Note: the PDK is modified. The flow below ran on IHP SG13G2 with a modified .lib file, in which the cells' delays, pin capacitances and power were randomly rescaled. The results are therefore not those of the original IHP SG13G2. The other PDK files (.lef, .gds, wire RC) are unchanged.

==> src/rtl/inst_fetch.sv <==
// Instruction fetch: owns the PC, requests words from the instruction ROM, folds
// unconditional jumps and queues {pc, inst} pairs for decode behind valid/ready.
module inst_fetch #(
  parameter int              DWIDTH   = 16,
  parameter int              AWIDTH   = 16,
  parameter int              QDEPTH   = 2,
  parameter logic [AWIDTH-1:0] PC_RESET = '0,
  parameter logic [3:0]      JMP_OP   = 4'b1010
) (
  input  logic              clk,
  input  logic              rst,
  output logic [AWIDTH-1:0] rom_addr,
  output logic              rom_ready,
  input  logic [DWIDTH-1:0] rom_data,
  input  logic              rom_valid,
  input  logic              redirect_valid,
  input  logic [AWIDTH-1:0] redirect_pc,
  output logic              inst_valid,
  input  logic              inst_ready,
  output logic [DWIDTH-1:0] inst,
  output logic [AWIDTH-1:0] inst_pc
);

  localparam int PW = (QDEPTH > 1) ? $clog2(QDEPTH) : 1;
  localparam int CW = $clog2(QDEPTH + 1);

  logic [AWIDTH-1:0] pc;
  logic [DWIDTH-1:0] q_inst [QDEPTH];
  logic [AWIDTH-1:0] q_pc   [QDEPTH];
  logic [PW-1:0]     rd_ptr;
  logic [PW-1:0]     wr_ptr;
  logic [CW-1:0]     count;

  logic pop;
  logic full;
  logic capture;
  logic is_jump;
  logic push;

  // Head comes straight from registered storage; no path from rom_data to inst.
  assign inst_valid = (count != '0);
  assign inst       = q_inst[rd_ptr];
  assign inst_pc    = q_pc[rd_ptr];

  assign pop       = inst_valid & inst_ready;
  assign full      = (count == CW'(QDEPTH));
  assign rom_ready = !rst && !redirect_valid && (!full || pop);
  assign rom_addr  = pc;
  assign capture   = rom_ready & rom_valid;
  assign is_jump   = (rom_data[15:12] == JMP_OP);
  assign push      = capture & !is_jump;

  always_ff @(posedge clk) begin
    if (rst) begin
      pc     <= PC_RESET;
      count  <= '0;
      rd_ptr <= '0;
      wr_ptr <= '0;
      for (int i = 0; i < QDEPTH; i++) begin
        q_inst[i] <= '0;
        q_pc[i]   <= '0;
      end
    end else if (redirect_valid) begin
      // Any pop this cycle already completed to decode; the rest is discarded.
      pc     <= redirect_pc;
      count  <= '0;
      rd_ptr <= '0;
      wr_ptr <= '0;
    end else begin
      if (capture) begin
        pc <= is_jump ? AWIDTH'(rom_data[7:0]) : pc + AWIDTH'(1);
      end
      if (push) begin
        q_inst[wr_ptr] <= rom_data;
        q_pc[wr_ptr]   <= pc;
        wr_ptr         <= wr_ptr + PW'(1);
      end
      if (pop) begin
        rd_ptr <= rd_ptr + PW'(1);
      end
      case ({push, pop})
        2'b10:   count <= count + CW'(1);
        2'b01:   count <= count - CW'(1);
        default: count <= count;
      endcase
    end
  end

`ifndef SYNTHESIS
  always_ff @(posedge clk) begin
    if (!rst && !redirect_valid) begin
      assert (!(push && full && !pop));
      assert (!(pop && !inst_valid));
    end
  end
`endif

endmodule

==> config.mk <==
export PLATFORM = ihp-sg13g2
export DESIGN_NAME = inst_fetch
export DESIGN_NICKNAME = d
export VERILOG_FILES = /design/src/rtl/inst_fetch.sv
export SDC_FILE = /design/constraint.sdc
export NUM_CORES = 1
export LEC_CHECK = 0
export ABC_AREA = 1
export BUFFER_PORTS_ARGS = -buffer_cell sg13g2_buf_2
export CAP_MARGIN = 20
export CORE_MARGIN = 20
export CORE_UTILIZATION = 35
export DETAILED_ROUTE_END_ITERATION = 10
export LIB_FILES = /design/modified/sg13g2_stdcell_typ_1p20V_25C.lib
export PLACE_DENSITY = 0.58
export SYNTH_ARGS = -nofsm -noshare
export SYNTH_HDL_FRONTEND = slang
export SYNTH_SLANG_ARGS = --single-unit
==> constraint.sdc <==
create_clock -name clk -period 1.7 [get_ports clk]
set_input_delay 0.17 -clock clk [delete_from_list [all_inputs] [get_ports clk]]
set_output_delay 0.17 -clock clk [all_outputs]
set_load 0.02 [all_outputs]
==> ihp-sg13g2_excerpts/config.mk <==
# Excerpt of ihp-sg13g2/config.mk
# A value set with ?= is a default, which the design's own settings replace.
export DONT_USE_CELLS += \
sg13g2_lgcp_1 \
sg13g2_sighold \
sg13g2_slgcp_1 \
sg13g2_dfrbp_2
export IO_PLACER_V ?= Metal2
export IO_PLACER_H ?= Metal3
export MIN_ROUTING_LAYER    ?= Metal2
export MAX_ROUTING_LAYER    ?= Metal5
==> ihp-sg13g2_excerpts/tech.lef <==
# Excerpt of ihp-sg13g2/lef/sg13g2_tech.lef
LAYER Metal2
  TYPE ROUTING ;
  DIRECTION VERTICAL ;
  PITCH 0.48 ;
  WIDTH 0.20 ;
END Metal2
LAYER Metal3
  TYPE ROUTING ;
  DIRECTION HORIZONTAL ;
  PITCH 0.42 ;
  WIDTH 0.20 ;
END Metal3
LAYER Metal4
  TYPE ROUTING ;
  DIRECTION VERTICAL ;
  PITCH 0.48 ;
  WIDTH 0.20 ;
END Metal4
LAYER Metal5
  TYPE ROUTING ;
  DIRECTION HORIZONTAL ;
  PITCH 0.42 ;
  WIDTH 0.20 ;
END Metal5
# Excerpt of ihp-sg13g2/lef/sg13g2_stdcell.lef
SITE CoreSite
  CLASS CORE ;
  SIZE 0.48 BY 3.78 ;
END CoreSite
==> ihp-sg13g2_excerpts/setRC.tcl <==
# Excerpt of ihp-sg13g2/setRC.tcl
# Resistance in kohm and capacitance in pF, per um of wire. Final timing uses extracted values instead.
set_layer_rc -layer Metal2 -resistance 2.53519E-03 -capacitance 1.69121E-04
set_layer_rc -layer Metal3 -resistance 1.54329E-03 -capacitance 1.82832E-04
set_layer_rc -layer Metal4 -resistance 6.31424E-04 -capacitance 1.66454E-04
set_layer_rc -layer Metal5 -resistance 6.84051E-04 -capacitance 8.57431E-05
set_wire_rc -signal -resistance 2.07259E-03 -capacitance 1.73072E-04
set_wire_rc -clock -resistance 2.48603E-03 -capacitance 1.44812E-04
==> ihp-sg13g2_excerpts/modified/cells.lib <==
/* Modified .lib (not the original IHP SG13G2 values) */
/* Excerpt of the modified library that the flow read. It holds, for a selection of cell families,
   the type with the most total area after synthesis of the first run. It also covers part of the
   worst setup path after layout of the first run. Delay tables are given for some arcs of that
   path, cut to the rows and columns near its slews and loads. The other tables are samples, cut to
   their first index points. Other cells, attributes and tables are omitted. */
/* /design/modified/sg13g2_stdcell_typ_1p20V_25C.lib (modified) */
library (sg13g2_stdcell_typ_1p20V_25C) {
  delay_model : table_lookup;
  capacitive_load_unit (1,pf);
  leakage_power_unit : "1pW";
  time_unit : "1ns";
  voltage_unit : "1V";
  input_threshold_pct_fall : 50;
  input_threshold_pct_rise : 50;
  nom_voltage : 1.2;
  output_threshold_pct_fall : 50;
  output_threshold_pct_rise : 50;
  slew_lower_threshold_pct_fall : 20;
  slew_lower_threshold_pct_rise : 20;
  slew_upper_threshold_pct_fall : 80;
  slew_upper_threshold_pct_rise : 80;
  power_lut_template (POWER_7x7ds1) {
    variable_1 : input_transition_time;
    variable_2 : total_output_net_capacitance;
  }
  lu_table_template (TIMING_DELAY_7x7ds1) {
    variable_1 : input_net_transition;
    variable_2 : total_output_net_capacitance;
  }
  power_lut_template (passive_POWER_7x1ds1) {
    variable_1 : input_transition_time;
  }
  cell (sg13g2_a21oi_1) {
    area : 9.072;
    cell_leakage_power : 123.635;
    pin (Y) {
      direction : "output";
      function : "!((A1*A2)+B1)";
      max_capacitance : 0.3;
    }
    pin (A1) {
      direction : "input";
      capacitance : 0.00262211;
      rise_capacitance : 0.00259775;
      fall_capacitance : 0.00264647;
    }
    pin (A2) {
      direction : "input";
      capacitance : 0.00265306;
      rise_capacitance : 0.00269336;
      fall_capacitance : 0.00261275;
    }
    pin (B1) {
      direction : "input";
      capacitance : 0.00250411;
      rise_capacitance : 0.00256546;
      fall_capacitance : 0.00244278;
    }
  }
  cell (sg13g2_a21oi_2) {
    area : 14.5152;
    pin (Y) {
      direction : "output";
      function : "!((A1*A2)+B1)";
      max_capacitance : 0.6;
      timing () {
        related_pin : "A1";
        timing_sense : negative_unate;
        timing_type : combinational;
        cell_rise (TIMING_DELAY_7x7ds1) {
          index_1 ("0.0186, 0.0966");
          index_2 ("0.001, 0.0468");
          values ( \
            "0.0486657, 0.203513", \
            "0.0767196, 0.240418" \
          );
        }
      }
    }
    pin (A1) {
      direction : "input";
      capacitance : 0.00505734;
      rise_capacitance : 0.00500956;
      fall_capacitance : 0.00510513;
    }
    pin (A2) {
      direction : "input";
      capacitance : 0.00528984;
      rise_capacitance : 0.00536908;
      fall_capacitance : 0.0052106;
    }
    pin (B1) {
      direction : "input";
      capacitance : 0.0049069;
      rise_capacitance : 0.00503004;
      fall_capacitance : 0.00478375;
    }
  }
  cell (sg13g2_buf_1) {
    area : 7.2576;
    cell_leakage_power : 130.174;
    pin (X) {
      direction : "output";
      function : "A";
      max_capacitance : 0.3;
    }
    pin (A) {
      direction : "input";
      capacitance : 0.00196915;
      rise_capacitance : 0.00199468;
      fall_capacitance : 0.00194362;
    }
  }
  cell (sg13g2_buf_2) {
    area : 9.072;
    pin (X) {
      direction : "output";
      function : "A";
      max_capacitance : 0.6;
      timing () {
        related_pin : "A";
        timing_sense : positive_unate;
        timing_type : combinational;
        cell_fall (TIMING_DELAY_7x7ds1) {
          index_1 ("0.0186, 0.0966, 0.174");
          index_2 ("0.001, 0.0468");
          values ( \
            "0.0543325, 0.109086", \
            "0.0866225, 0.142533", \
            "0.107852, 0.165457" \
          );
        }
      }
    }
    pin (A) {
      direction : "input";
      capacitance : 0.00227876;
      rise_capacitance : 0.00231681;
      fall_capacitance : 0.0022407;
    }
  }
  cell (sg13g2_dfrbpq_1) {
    area : 48.9888;
    cell_leakage_power : 617.724;
    pin (Q) {
      direction : "output";
      function : "IQ";
      max_capacitance : 0.3;
    }
    pin (CLK) {
      direction : "input";
      capacitance : 0.00279738;
      rise_capacitance : 0.00299904;
      fall_capacitance : 0.0025621;
      internal_power () {
        rise_power (passive_POWER_7x1ds1) {
          index_1 ("0.0186, 0.0966");
          values ( \
            "0.0110468, 0.0106605" \
          );
        }
      }
    }
    pin (D) {
      direction : "input";
      capacitance : 0.00143382;
      rise_capacitance : 0.00142363;
      fall_capacitance : 0.00144402;
    }
    pin (RESET_B) {
      direction : "input";
      capacitance : 0.00513753;
      rise_capacitance : 0.00514756;
      fall_capacitance : 0.00512916;
    }
    ff (IQ,IQN) {
      clear : "RESET_B'";
      clocked_on : "CLK";
      next_state : "D";
    }
  }
  cell (sg13g2_dfrbpq_2) {
    area : 50.8032;
    pin (Q) {
      direction : "output";
      function : "IQ";
      max_capacitance : 0.6;
      timing () {
        related_pin : "CLK";
        timing_sense : non_unate;
        timing_type : rising_edge;
        cell_rise (TIMING_DELAY_7x7ds1) {
          index_1 ("0.0186, 0.0966");
          index_2 ("0.001, 0.0468");
          values ( \
            "0.139008, 0.198573", \
            "0.170173, 0.229732" \
          );
        }
      }
    }
    pin (CLK) {
      direction : "input";
      capacitance : 0.00280685;
      rise_capacitance : 0.00300886;
      fall_capacitance : 0.00257117;
    }
    pin (D) {
      direction : "input";
      capacitance : 0.00143751;
      rise_capacitance : 0.00142746;
      fall_capacitance : 0.00144757;
    }
    pin (RESET_B) {
      direction : "input";
      capacitance : 0.00518203;
      rise_capacitance : 0.00519249;
      fall_capacitance : 0.00517331;
    }
    ff (IQ,IQN) {
      clear : "RESET_B'";
      clocked_on : "CLK";
      next_state : "D";
    }
  }
  cell (sg13g2_inv_1) {
    area : 5.4432;
    cell_leakage_power : 51.0326;
    pin (Y) {
      direction : "output";
      function : "!(A)";
      max_capacitance : 0.3;
      timing () {
        related_pin : "A";
        timing_sense : negative_unate;
        timing_type : combinational;
        cell_rise (TIMING_DELAY_7x7ds1) {
          index_1 ("0.0186, 0.0966, 0.174");
          index_2 ("0.001, 0.0234");
          values ( \
            "0.0273511, 0.112913", \
            "0.0529784, 0.169414", \
            "0.0657809, 0.21417" \
          );
        }
      }
    }
    pin (A) {
      direction : "input";
      capacitance : 0.00235131;
      rise_capacitance : 0.00239374;
      fall_capacitance : 0.00230888;
    }
  }
  cell (sg13g2_mux2_1) {
    area : 18.144;
    cell_leakage_power : 197.071;
    pin (X) {
      direction : "output";
      function : "(!S*A0)+(S*A1)";
      max_capacitance : 0.3;
      timing () {
        related_pin : "A0";
        timing_sense : positive_unate;
        timing_type : combinational;
        cell_rise (TIMING_DELAY_7x7ds1) {
          index_1 ("0.0186, 0.0966, 0.174");
          index_2 ("0.001, 0.0234");
          values ( \
            "0.0964255, 0.182619", \
            "0.13977, 0.226369", \
            "0.169266, 0.256955" \
          );
        }
      }
      internal_power () {
        related_pin : "S";
        rise_power (POWER_7x7ds1) {
          index_1 ("0.0186, 0.0966");
          index_2 ("0.001, 0.0234");
          values ( \
            "0.008986, 0.0093628", \
            "0.00889558, 0.00925326" \
          );
        }
      }
    }
    pin (A0) {
      direction : "input";
      capacitance : 0.00286397;
      rise_capacitance : 0.0029077;
      fall_capacitance : 0.00282022;
    }
    pin (A1) {
      direction : "input";
      capacitance : 0.00297115;
      rise_capacitance : 0.00301471;
      fall_capacitance : 0.00292759;
    }
    pin (S) {
      direction : "input";
      capacitance : 0.00520182;
      rise_capacitance : 0.00524949;
      fall_capacitance : 0.00515415;
    }
  }
  cell (sg13g2_nand2_1) {
    area : 7.2576;
    cell_leakage_power : 118.619;
    pin (Y) {
      direction : "output";
      function : "!(A*B)";
      max_capacitance : 0.3;
      timing () {
        related_pin : "A";
        timing_sense : negative_unate;
        timing_type : combinational;
        cell_fall (TIMING_DELAY_7x7ds1) {
          index_1 ("0.0186, 0.0966");
          index_2 ("0.001, 0.0234, 0.039");
          values ( \
            "0.0346717, 0.142763, 0.216065", \
            "0.0608709, 0.190439, 0.264704" \
          );
        }
      }
    }
    pin (A) {
      direction : "input";
      capacitance : 0.00323224;
      rise_capacitance : 0.00327896;
      fall_capacitance : 0.00318553;
    }
    pin (B) {
      direction : "input";
      capacitance : 0.00333549;
      rise_capacitance : 0.00346755;
      fall_capacitance : 0.00320342;
    }
  }
  cell (sg13g2_nand4_1) {
    area : 10.8864;
    pin (Y) {
      direction : "output";
      function : "!(A*B*C*D)";
      max_capacitance : 0.3;
      timing () {
        related_pin : "C";
        timing_sense : negative_unate;
        timing_type : combinational;
        cell_fall (TIMING_DELAY_7x7ds1) {
          index_1 ("0.0186, 0.0966, 0.174");
          index_2 ("0.001, 0.0234, 0.039");
          values ( \
            "0.0910682, 0.295681, 0.436564", \
            "0.120566, 0.330167, 0.47153", \
            "0.141177, 0.360145, 0.502306" \
          );
        }
      }
    }
    pin (A) {
      direction : "input";
      capacitance : 0.00321555;
      rise_capacitance : 0.00325077;
      fall_capacitance : 0.00318033;
    }
    pin (B) {
      direction : "input";
      capacitance : 0.00337158;
      rise_capacitance : 0.00347982;
      fall_capacitance : 0.00326333;
    }
    pin (C) {
      direction : "input";
      capacitance : 0.00339256;
      rise_capacitance : 0.00351503;
      fall_capacitance : 0.00327009;
    }
    pin (D) {
      direction : "input";
      capacitance : 0.00335926;
      rise_capacitance : 0.00349582;
      fall_capacitance : 0.00322271;
    }
  }
  cell (sg13g2_nor2_1) {
    area : 7.2576;
    cell_leakage_power : 111.947;
    pin (Y) {
      direction : "output";
      function : "!(A+B)";
      max_capacitance : 0.3;
    }
    pin (A) {
      direction : "input";
      capacitance : 0.00252376;
      rise_capacitance : 0.00250011;
      fall_capacitance : 0.00254742;
    }
    pin (B) {
      direction : "input";
      capacitance : 0.00242282;
      rise_capacitance : 0.002484;
      fall_capacitance : 0.00236163;
    }
  }
  cell (sg13g2_nor3_2) {
    area : 16.3296;
    pin (Y) {
      direction : "output";
      function : "!(A+B+C)";
      max_capacitance : 0.6;
      timing () {
        related_pin : "C";
        timing_sense : negative_unate;
        timing_type : combinational;
        cell_rise (TIMING_DELAY_7x7ds1) {
          index_1 ("0.0186, 0.0966, 0.174");
          index_2 ("0.001, 0.0468");
          values ( \
            "0.0601873, 0.329584", \
            "0.0903856, 0.367691", \
            "0.108928, 0.407482" \
          );
        }
      }
    }
    pin (A) {
      direction : "input";
      capacitance : 0.00478054;
      rise_capacitance : 0.00472595;
      fall_capacitance : 0.00483514;
    }
    pin (B) {
      direction : "input";
      capacitance : 0.00477399;
      rise_capacitance : 0.00477262;
      fall_capacitance : 0.00477536;
    }
    pin (C) {
      direction : "input";
      capacitance : 0.00462464;
      rise_capacitance : 0.00476681;
      fall_capacitance : 0.00448245;
    }
  }
  cell (sg13g2_o21ai_1) {
    area : 9.072;
    cell_leakage_power : 111.443;
    pin (Y) {
      direction : "output";
      function : "!((A1+A2)*B1)";
      max_capacitance : 0.3;
      timing () {
        related_pin : "A1";
        timing_sense : negative_unate;
        timing_type : combinational;
        cell_rise (TIMING_DELAY_7x7ds1) {
          index_1 ("0.0186, 0.0966, 0.174");
          index_2 ("0.001, 0.0234");
          values ( \
            "0.0641678, 0.214682", \
            "0.0915344, 0.245791", \
            "0.109329, 0.272414" \
          );
        }
      }
      internal_power () {
        related_pin : "B1";
        rise_power (POWER_7x7ds1) {
          index_1 ("0.0186, 0.0966");
          index_2 ("0.001, 0.0234");
          values ( \
            "0.00262373, 0.00341938", \
            "0.00238613, 0.00305371" \
          );
        }
      }
    }
    pin (A1) {
      direction : "input";
      capacitance : 0.00387728;
      rise_capacitance : 0.00398381;
      fall_capacitance : 0.00377076;
    }
    pin (A2) {
      direction : "input";
      capacitance : 0.00384169;
      rise_capacitance : 0.00405667;
      fall_capacitance : 0.00362671;
    }
    pin (B1) {
      direction : "input";
      capacitance : 0.00369107;
      rise_capacitance : 0.00379456;
      fall_capacitance : 0.00358759;
    }
  }
  cell (sg13g2_tiehi) {
    area : 7.2576;
    cell_leakage_power : 94.0671;
    pin (L_HI) {
      direction : "output";
      function : "1";
    }
  }
  cell (sg13g2_xnor2_1) {
    area : 14.5152;
    cell_leakage_power : 286.307;
    pin (Y) {
      direction : "output";
      function : "!(A^B)";
      max_capacitance : 0.3;
      timing () {
        related_pin : "B";
        timing_sense : non_unate;
        timing_type : combinational;
        cell_rise (TIMING_DELAY_7x7ds1) {
          index_1 ("0.0186, 0.0966, 0.174");
          index_2 ("0.001, 0.0234");
          values ( \
            "0.0499684, 0.191023", \
            "0.0799654, 0.229196", \
            "0.0987783, 0.265527" \
          );
        }
      }
    }
    pin (A) {
      direction : "input";
      capacitance : 0.00477852;
      rise_capacitance : 0.00480673;
      fall_capacitance : 0.00475031;
    }
    pin (B) {
      direction : "input";
      capacitance : 0.00432506;
      rise_capacitance : 0.00434317;
      fall_capacitance : 0.00430696;
    }
  }
}
The following results are with the modified .lib, not the original.
## Cells and area after synthesis of the first run, for the excerpt's cell types

Cells by type:

| library cell | number | area (µm²) |
|---|---|---|
| dfrbpq_1 | 85 | 4,164.0 |
| o21ai_1 | 80 | 725.8 |
| mux2_1 | 32 | 580.6 |
| nand2_1 | 80 | 580.6 |
| a21oi_1 | 29 | 263.1 |
| inv_1 | 43 | 234.1 |
| buf_1 | 17 | 123.4 |
| nor2_1 | 15 | 108.9 |
| xnor2_1 | 5 | 72.6 |
| nand4_1 | 5 | 54.4 |
| buf_2 | 5 | 45.4 |
| nor3_2 | 1 | 16.3 |
| a21oi_2 | 1 | 14.5 |
| tiehi | 1 | 7.3 |
| types not in the excerpt (12) | 36 | 384.2 |
| all cells | 435 | 7,375.0 |

## Slew, load and delay along the final worst setup path of the first run

Loads are pin plus wire capacitance. Wire resistance can move a delay away from a plain table lookup.

- Kind: register -> register
- Clock arrival at the launching flip-flop: 0.2388 ns

Arc by arc:

| library cell | pins | edges | wire delay to the input (ns) | input slew (ns) | output load (pF) | arc delay (ns) |
|---|---|---|---|---|---|---|
| dfrbpq_2 | CLK->Q | rise->rise | 0.0000 | 0.0231 | 0.0256 | 0.1726 |
| nand2_2 | B->Y | rise->fall | 0.0002 | 0.0526 | 0.0093 | 0.0724 |
| nor3_2 | C->Y | fall->rise | 0.0001 | 0.0501 | 0.0073 | 0.1099 |
| nand4_1 | A->Y | rise->fall | 0.0001 | 0.1093 | 0.0088 | 0.1751 |
| nor2b_2 | A->Y | fall->rise | 0.0001 | 0.1578 | 0.0137 | 0.1382 |
| nand4_1 | C->Y | rise->fall | 0.0003 | 0.1186 | 0.0033 | 0.1484 |
| buf_2 | A->X | fall->fall | 0.0000 | 0.0926 | 0.0119 | 0.0982 |
| nor2b_2 | A->Y | fall->rise | 0.0002 | 0.0289 | 0.0154 | 0.0999 |
| nand4_1 | B->Y | rise->fall | 0.0001 | 0.1032 | 0.0034 | 0.1366 |
| buf_2 | A->X | fall->fall | 0.0000 | 0.0970 | 0.0112 | 0.0991 |
| xnor2_1 | B->Y | fall->rise | 0.0002 | 0.0282 | 0.0053 | 0.0807 |
| nand2_1 | A->Y | rise->fall | 0.0000 | 0.0806 | 0.0060 | 0.0832 |
| a21oi_2 | A1->Y | fall->rise | 0.0000 | 0.0670 | 0.0028 | 0.0724 |

- Arrival time: 1.7269 ns
- Required time: 1.8359 ns
- Setup slack: 0.1090 ns

The following results are with the modified .lib, not the original.
==> results by group, run 1 <==
Synth
  • Synth warnings: 1
  • Syn avg cell area: 17.0 µm²
  • Largest cells by area after synthesis: dfrbpq_1 56%, o21ai_1 9.8%, mux2_1 7.9%
  • Post-synthesis cell type count: 26
  • Biggest area consumer among synthesized cells: dfrbpq_1
  • Synth Instances: 435
  • Cell Area, Synth: 0.00738 mm²
  • Post-synth top cells: 85 x dfrbpq_1, 80 x nand2_1, 80 x o21ai_1, 43 x inv_1, 32 x mux2_1
  • Top-area cell type share of the netlist area: 56.5%
  • Most common cell in the synthesized netlist: dfrbpq_1
  • Predominant post-synthesis flop cell: dfrbpq_1
  • #FFs+latches synth: 85
  • Register area share after synthesis: 56.5%

Die
  • Chip Width: 185 µm
  • Row cnt: 37
  • Die Span Y: 185 µm
  • Initial Util: 36.4%
  • Die footprint: 0.0343 mm²
  • Tap Cells: 0
  • Core Box Area: 0.0203 mm²
  • Top Ports: 87

Clock network
  • CTS tree: built
  • TritonCTS Buffers: 17
  • Clock Tree Buf Depth: 2
  • Clock sinks: 85
  • Skew-Pair Late Insertion Delay: 0.24 ns
  • # hold bufs at CTS: 0
  • CTS H-tree lvls: 4
  • Clock Root Buffer: buf_8
  • Clock transition at path regs: 0.02 ns

Hold path
  • Hold Path Class: input port to flop

Cells and area
  • Finished Cell Area: 0.00998 mm²
  • Layout cell share with drive strength beyond 1: 20.2%
  • Nets: 700
  • Antenna diode count: 0
  • Synth-to-Final Area Change: 35.3%

Placed design
  • Number of port buffers: 86
  • Placer Congestion: 0.532
  • Final HPWL from detailed placement: 13.4 mm
  • Cell Area, Placed: 0.00895 mm²

Critical path
  • Most frequent CP cell: nand4_1
  • Startpoint Class: flop
  • Kind of critical path: flop to flop
  • CP Max Fanout: 5
  • Crit path required time: 1.84 ns
  • Crit-path cells: nand2_2 -> nor3_2 -> nand4_1 -> nor2b_2 -> nand4_1 -> buf_2 -> nor2b_2 -> nand4_1 -> buf_2 -> xnor2_1 -> nand2_1 -> a21oi_2
  • Slowest stage delay, CP: 0.18 ns
  • Slowest CP cell: nand4_1
  • R2R Setup Slk: 0.11 ns
  • Crit. End Element: flop
  • Crit path arrival time: 1.73 ns

Global routing
  • Global-route wire length before repair: 24.9 mm
  • Total gr overflow: 0
  • Vias in the first global route: 3724
  • Tot GR Track Use: 6.61%
  • Antenna violations before repair: 0
  • Largest net degree at the start of global routing: 17

Run status
  • Failing checks: fanout limit
  • Status: finished with violations

Timing
  • Max Clk Rate: 0.629 GHz
  • Max-fanout violation count: 1
  • Final Hold Viols: 0
  • Worst-margin pin slew: 0.264 ns
  • Min Tclk post-route: 1.59 ns
  • Setup Viol. Count Final: 0
  • Final Skew: 0.00700 ns
  • Setup TNS: 0 ns
  • Crit share post-route: 93.6%
  • Slew HR: 89.5%
  • Max-slew violations: 0

Drt
  • Post-route ant nets: 0
  • DRC viols: 0
  • Uppermost layer routed: Metal4
  • Drt first pass iters: 6
  • Via count: 3607
  • DR WL/cell: 24.9 µm
  • Metal4 WL: 377 µm
  • Vias per cell: 5.37
  • Initial drt markers: 173
  • WL final: 16.7 mm
  • WL Metal3: 7.33 mm
  • WL Metal2: 9.00 mm

Power and ir drop
  • VDD IR-drop max: 11.6 mV
  • Pwr dens: 564 mW/mm²
  • PnR Total Power: 5.62 mW
  • Leakage power: 1060 nW

Job
  • Max cap viols: 0
-- power breakdown --
group          switching (mW)  internal, mW  total [mW]
Combinational           0.209         0.144       0.354
Clock                   0.618          1.83        2.44
Sequential             0.0332          2.79        2.82
Total                   0.860          4.76        5.62
-- metal layers --
metal	GRT usage (%)	vias to the layer above
Metal4	0.0660	0
Metal3	10.4	75
Metal1	-	1921
Metal2	16.6	1611
Metal5	0	-
-- per-stage QoR --
stage	util, %	std cells	setup slack, ns	hold slack, ns
finish	49.2	672	0.109	0.0697
global route	49.2	672	-0.0265	0.0617
CTS	48.6	657	0.0172	0.0614
detailed placement	44.2	629	0.0463	0.253
global placement	44.2	629	0.0442	0.251
floorplan	-	519	-0.0471	0.241
-- worst max-delay path: cells and delay by family (launching register included) --
family / cells / cell delay (ns)
AOI/OAI and AO/OA: 1 / 0.07
buffers and inverters: 2 / 0.20
xor gates and xnor gates: 1 / 0.08
DFF: 1 / 0.17
and+or+nand+nor: 8 / 0.97
-- path summary, 6_finish.rpt --
| path | start | to | cells past startpoint |
|---|---|---|---|
| hold reg to reg | q_pc[0][7] | q_pc[0][7] | 2 |
| hold / removal | rst | rom_addr[14] | 2 |
| setup reg to reg | rom_addr[1] | rom_addr[15] | 12 |
| setup / recovery | rom_addr[1] | rom_addr[15] | 12 |
-- registers in the layout (all words and copies together), names as in the netlist, named ones only --
register / cells
rom_addr: 16
count: 2
q_pc: 32
wr_ptr: 1
q_inst: 32
rd_ptr: 1
-- placed cells by master (no fill, tap or decap), drive strengths merged --
cell and instances:
a21o 1, xnor2 5, nor3 1, xor2 1, tiehi 85, inv 45
nand2b 3, nand2 81, nand3b 1, nor2 16, a21oi 30, buf 175
nand3 9, o21ai 80, nand4 5, a221oi 1, nor4 1, dfrbpq 85
nor2b 2, a22oi 13, mux2 32
-- timing repair --
| item | in CTS | in global routing |
|---|---|---|
| endpoints found under the setup margin | 0 | 3 |
| endpoints found under the hold margin | 0 | 0 |
| setup buffers | 0 | 15 |
| resized for setup | 0 | 3 |
-- cells by family after synthesis --
group,share of synthesized area (%)
buffers and inverters,5.76
AOI/OAI and AO/OA,15.9
DFF,56.5
and+or+nand+nor,12.7
other,0.0984
muxes,7.87
xor gates and xnor gates,1.18
-- area by class of cell --
type                            instances  area (µm²)
Fill cell                            1216       10300
Sequential cell                        85        4170
Multi-Input combinational cell        282        2790
Timing Repair Buffer                  147        1240
Clock buffer                           28         909
Tie cell                               85         617
Inverter                               45         256
Note: power is estimated with default switching activity, not from simulation.
==> inputs of run 2 (changes only) <==
- BUFFER_PORTS_ARGS: -buffer_cell sg13g2_buf_2 -> not set
- DONT_BUFFER_PORTS: not set -> 1
- PLACE_DENSITY: 0.58 -> 0.52
- RECOVER_POWER: not set -> 50
The following results are with the modified .lib, not the original.
==> results by group, run 2 (synthesis results as in run 1) <==
Global routing
  • Vias in the first global route: 3429 (-7.9%)
  • Antenna violations before repair: 0 (unchanged)
  • Largest net degree at the start of global routing: 25 (+8)
  • Tot GR Track Use: 6.57% (-0.032 points)
  • Global-route wire length before repair: 24.4 mm (-2.1%)
  • Total gr overflow: 0 (unchanged)

Timing
  • Setup TNS: 0 ns (unchanged)
  • Final hold slack: 0.0620 ns (-0.00773 ns)
  • Max Clk Rate: 0.605 GHz (-3.8%)
  • Slew HR: 89.8% (+0.30 points)
  • Max-fanout violation count: 1 (unchanged)
  • Min Tclk post-route: 1.65 ns (+0.0620 ns)
  • Setup Viol. Count Final: 0 (unchanged)
  • Final Hold Viols: 0 (unchanged)
  • Crit share post-route: 97.2% (+3.6 points)
  • Worst-margin pin slew: 0.257 ns (-0.00750 ns)
  • Max-slew violations: 0 (unchanged)
  • Final Skew: 0.00807 ns (+0.00106 ns)
  • RSZ-0062 raised after global routing: yes

Hold path
  • Hold Path Class: input port to flop
  • HP Start: rom_data[12]
  • Hold Path Depth: 2 (unchanged)

Critical path
  • Worst setup path start: rom_addr[1]
  • Crit-path cells: nand2_2 -> nor3_2 -> nand4_1 -> nor2b_2 -> nand4_1 -> nor2b_2 -> nand4_1 -> xnor2_1 -> nand2_1 -> a21oi_2
  • Crit path required time: 1.83 ns (about the same)
  • Most frequent CP cell: nand4_1
  • Worst R2R Start: rom_addr[1]
  • Kind of critical path: flop to flop
  • Crit path arrival time: 1.79 ns (+0.06 ns)
  • R2R cell count: 10 (-2)
  • Startpoint Class: flop
  • CP Max Fanout: 5 (unchanged)
  • Crit. End Element: flop
  • Slowest stage delay, CP: 0.20 ns (+0.02 ns)
  • Slowest CP cell: dfrbpq_2

Power and ir drop
  • PnR Total Power: 5.56 mW (-1.2%)
  • Combinational power share: 4.6% (-1.7 points)
  • Internal power: 4.70 mW (-1.3%)
  • Sw Share: 15.4% (+0.11 points)
  • Pwr dens: 609 mW/mm² (+8.1%)
  • Leakage power: 1140 nW (+7.5%)
  • Clock power share: 44.4% (+0.9 points)
  • Sequential power share: 51.0% (+0.8 points)
  • VDD IR-drop max: 9.40 mV (-19%)
  • Sw power: 0.856 mW (-0.47%)

Clock network
  • Clock sinks: 85 (unchanged)
  • TritonCTS Buffers: 17 (unchanged)
  • Clock transition at path regs: 0.02 ns (about the same)
  • Clock Tree Buf Depth: 2 (unchanged)
  • CTS tree: built
  • Skew-Pair Late Insertion Delay: 0.24 ns (about the same)
  • Clock Root Buffer: buf_8
  • CTS H-tree lvls: 4 (unchanged)

Cells and area
  • Nets: 605 (-14%)
  • Core Util, Final: 45.0% (-4.2 points)
  • Antenna diode count: 0 (unchanged)
  • Fill cell count: 1245 (+2.4%)
  • Finished Cell Area: 0.00912 mm² (-8.6%)
  • Synth-to-Final Area Change: 23.7%
  • Commonest cells after routing, fill and taps aside: 85 x tiehi, 82 x dfrbpq_1, 80 x nand2_1, 80 x o21ai_1, 48 x buf_1
  • Commonest non-fill, non-tap cell in the layout: tiehi
  • Layout cell share with drive strength beyond 1: 7.28% (-13 points)

Drt
  • Via count: 3184 (-12%)
  • Metal4 WL: 189 µm (-50%)
  • Initial drt markers: 109 (-37%)
  • DR WL/cell: 28.5 µm (+15%)
  • Post-route ant nets: 0 (unchanged)
  • WL Metal2: 9.00 mm (about the same)
  • DRC viols: 0 (unchanged)
  • Drt first pass iters: 4 (-2)
  • WL Metal3: 7.25 mm (-1.1%)
  • WL final: 16.4 mm (-1.6%)
  • Vias per cell: 5.52 (+2.8%)

Placed design
  • Placer Congestion: 0.527 (-0.86%)
  • Cell Area, Placed: 0.00815 mm² (-9.0%)
  • Number of port buffers: 0 (-100%)
  • Final HPWL from detailed placement: 12.8 mm (-3.9%)

Die
  • Row cnt: 37 (unchanged)
  • Chip Width: 185 µm (unchanged)
  • Top Ports: 87 (unchanged)
  • Die Span Y: 185 µm (unchanged)
  • Die footprint: 0.0343 mm² (unchanged)
  • Tap Cells: 0 (unchanged)
  • Core Box Area: 0.0203 mm² (unchanged)
  • Initial Util: 36.4% (unchanged)

Run status
  • Status: finished with violations
  • Failing checks: fanout limit

Job
  • Max cap viols: 0 (unchanged)
## run 2: layer usage
| metal | vias up | global-route usage [%] | share of wire, % |
|---|---|---|---|
| Metal1 | 1720 | - | - |
| Metal2 | 1442 | 16.3 | 55 |
| Metal3 | 22 | 10.5 | 44 |
| Metal4 | 0 | 0.158 | 1.2 |
| Metal5 | - | 0 | 0 |
## run 2: area by class of cell
cell class	count	area (µm²)	area share (%)
inverters	45	256	2.80
flip-flops and latches	85	4170	45.7
multi-input cells	282	2780	30.5
clock buffers	28	909	9.96
tie cells	85	617	6.76
repair buffers	52	392	4.30
## run 2: power groups by stage
| stage | logic (mW) | registers, mW | clock network, mW |
|---|---|---|---|
| after floorplan | 0.186 | 2.85 | 0 |
| after global placement | 0.256 | 2.85 | 0 |
| after detailed placement | 0.256 | 2.85 | 0 |
| after CTS | 0.261 | 2.83 | 2.50 |
| after global routing | 0.292 | 2.84 | 2.58 |
| final | 0.258 | 2.83 | 2.47 |
## run 2: worst paths after layout
check	to	slack, ns
worst max-delay path	rom_addr[15]	0.05
worst min-delay path	q_inst[1][12]	0.06
worst max register to register	rom_addr[15]	0.05
worst min register to register	q_pc[0][3]	0.26
## run 2: critical path: cells and delay by family (launching register included)
kind,cells,cell delay [ns]
xor+xnor,1,0.13
compound gates,1,0.08
flops,1,0.20
simple gates,8,1.14
## run 2: what timing repair did
item / in CTS / in global routing
endpoints found under the hold margin: 9 / 0
setup buffers: 0 / 7
endpoints found under the setup margin: 0 / 3
resized for setup: 0 / 0
hold buffers: 1 / 0
## run 2: per-stage QoR
step	worst slack [ns]	std cells
2_1_floorplan	-0.0471	519
3_3_place_gp	-0.0333	540
3_5_place_dp	-0.0534	540
4_1_cts	0.00369	569
5_1_grt	-0.113	577
6_report	0.0469	577
==> inputs of run 3 (changes only) <==
- PLACE_DENSITY: 0.52 -> 0.51
- clock period: 1.7 -> 2.11 ns (I/O delays scaled with it)
The following results are with the modified .lib, not the original.
==> results by group, run 3 (synthesis results as in run 1) <==
Timing
  • Final hold slack: 0.0195 ns (-0.0425 ns)
  • Min Tclk post-route: 1.86 ns (+0.211 ns)
  • Slew HR: 87.4% (-2.4 points)
  • Max Clk Rate: 0.537 GHz (-11%)
  • Setup Viol. Count Final: 0 (unchanged)
  • Max-fanout violation count: 1 (unchanged)
  • Worst-margin pin slew: 0.317 ns (+0.0599 ns)
  • Crit share post-route: 88.3% (-8.9 points)
  • Setup TNS: 0 ns (unchanged)
  • Max-slew violations: 0 (unchanged)
  • Final Skew: 0.0106 ns (+0.00250 ns)
  • Final Hold Viols: 0 (unchanged)
  • RSZ-0062 raised after global routing: no

Cells and area
  • Commonest cells after routing, fill and taps aside: 85 x dfrbpq_1, 85 x tiehi, 80 x nand2_1, 80 x o21ai_1, 43 x inv_1
  • Antenna diode count: 0 (unchanged)
  • Synth-to-Final Area Change: 22.6%
  • Core Util, Final: 44.6% (-0.40 points)
  • Nets: 594 (-1.8%)
  • Final cell count without fillers: 566 (-1.9%)
  • Layout cell share with drive strength beyond 1: 7.42% (+0.14 points)
  • Fill cell count: 1264 (+1.5%)

Run status
  • Failing checks: fanout limit
  • Status: finished with violations

Clock network
  • Clock Root Buffer: buf_8
  • Clock sinks: 85 (unchanged)
  • CTS H-tree lvls: 4 (unchanged)
  • TritonCTS Buffers: 17 (unchanged)
  • Skew-Pair Late Insertion Delay: 0.25 ns (about the same)
  • Clock transition at path regs: 0.02 ns (about the same)
  • CTS tree: built
  • Post-cts resize count: 0 (unchanged)
  • Clock Tree Buf Depth: 2 (unchanged)

Global routing
  • Global-route wire length before repair: 24.2 mm (-0.85%)
  • Antenna violations before repair: 0 (unchanged)
  • Largest net degree at the start of global routing: 25 (unchanged)
  • Total gr overflow: 0 (unchanged)
  • Tot GR Track Use: 6.62% (+0.046 points)
  • Vias in the first global route: 3345 (-2.4%)

Die
  • Tap Cells: 0 (unchanged)
  • Initial Util: 36.4% (unchanged)
  • Top Ports: 87 (unchanged)
  • Die footprint: 0.0343 mm² (unchanged)
  • Row cnt: 37 (unchanged)
  • Chip Width: 185 µm (unchanged)
  • Core Box Area: 0.0203 mm² (unchanged)
  • Die Span Y: 185 µm (unchanged)

Job
  • Max cap viols: 0 (unchanged)

Placed design
  • Placer Congestion: 0.529 (+0.36%)
  • Placed cell count: 536 (-0.74%)
  • Number of port buffers: 0 (unchanged)
  • Final HPWL from detailed placement: 12.8 mm (-0.14%)

Drt
  • Vias per cell: 5.62 (+1.8%)
  • WL Metal3: 7.32 mm (+1.0%)
  • Post-route ant nets: 0 (unchanged)
  • Drt first pass iters: 4 (unchanged)
  • WL Metal2: 9.02 mm (+0.30%)
  • DRC viols: 0 (unchanged)
  • WL final: 16.5 mm (+0.32%)
  • DR WL/cell: 29.1 µm (+2.3%)
  • Via count: 3181 (-0.094%)
  • Initial drt markers: 119 (+9.2%)
  • Metal4 WL: 141 µm (-25%)

Hold path
  • Hold Path Class: input port to flop

Critical path
  • Kind of critical path: flop to flop
  • R2R Setup Slk: 0.25 ns (+0.20 ns)
  • Startpoint Class: flop
  • Crit path required time: 2.25 ns (+0.42 ns)
  • CP Max Fanout: 6 (+1)
  • Crit. End Element: flop
  • Crit path arrival time: 2.00 ns (+0.21 ns)

Power and ir drop
  • Leakage power: 1150 nW (+0.25%)
  • Pwr dens: 495 mW/mm² (-19%)
  • VDD IR-drop max: 7.65 mV (-19%)
  • PnR Total Power: 4.48 mW (-19%)
## run 3: per-stage QoR
stage	setup WS, ns	cell area (µm²)
4_1_cts	0.215	9020
5_1_grt	0.0680	9040
6_report	0.246	9040
3_3_place_gp	0.297	8110
2_1_floorplan	0.340	7990
3_5_place_dp	0.223	8110
## run 3: path summary, 6_finish.rpt
kind | from | endpoint | cells after the start
min | rst | rom_addr[12] | 1
max | rom_addr[0] | rom_addr[15] | 12
min reg2reg | q_pc[0][4] | q_pc[0][4] | 2
max reg2reg | rom_addr[0] | rom_addr[15] | 12
## run 3: power by group
part	internal [mW]	switching, mW
Sequential	2.25	0.0426
Clock	1.47	0.517
Combinational	0.0659	0.131
## run 3: routing by layer
| metal | vias up | GRT usage (%) | part of all wire, % |
|---|---|---|---|
| Metal3 | 31 | 10.5 | 44 |
| Metal4 | 0 | 0 | 0.86 |
| Metal5 | - | 0 | 0 |
| Metal2 | 1448 | 16.6 | 55 |
| Metal1 | 1702 | - | - |
## run 3: final cells by class
class	instances	area, µm²	share of cell area (%)
tie	85	617	6.82
timing repair buffer	41	319	3.53
inverter	45	256	2.83
sequential	85	4160	46.1
clock buffer	28	909	10.1
multi-input combinational	282	2780	30.7
## run 3: timing repair
action / CTS / global route
endpoints found under the setup margin: 0 / 1
setup buffers: 0 / 1
endpoints found under the hold margin: 0 / 3
hold buffers: 0 / 1
## run 3: worst max-delay path, cell delays in order (launching register included)
cell and delay [ns]:
dfrbpq_1 0.25, nand2_2 0.11, nor3_2 0.21, nand4_1 0.17, buf_1 0.11, nor2b_2 0.08
nand4_1 0.11, buf_1 0.12, nor2b_2 0.12, nand4_1 0.20, xnor2_1 0.13, nand2_1 0.09
a21oi_2 0.07
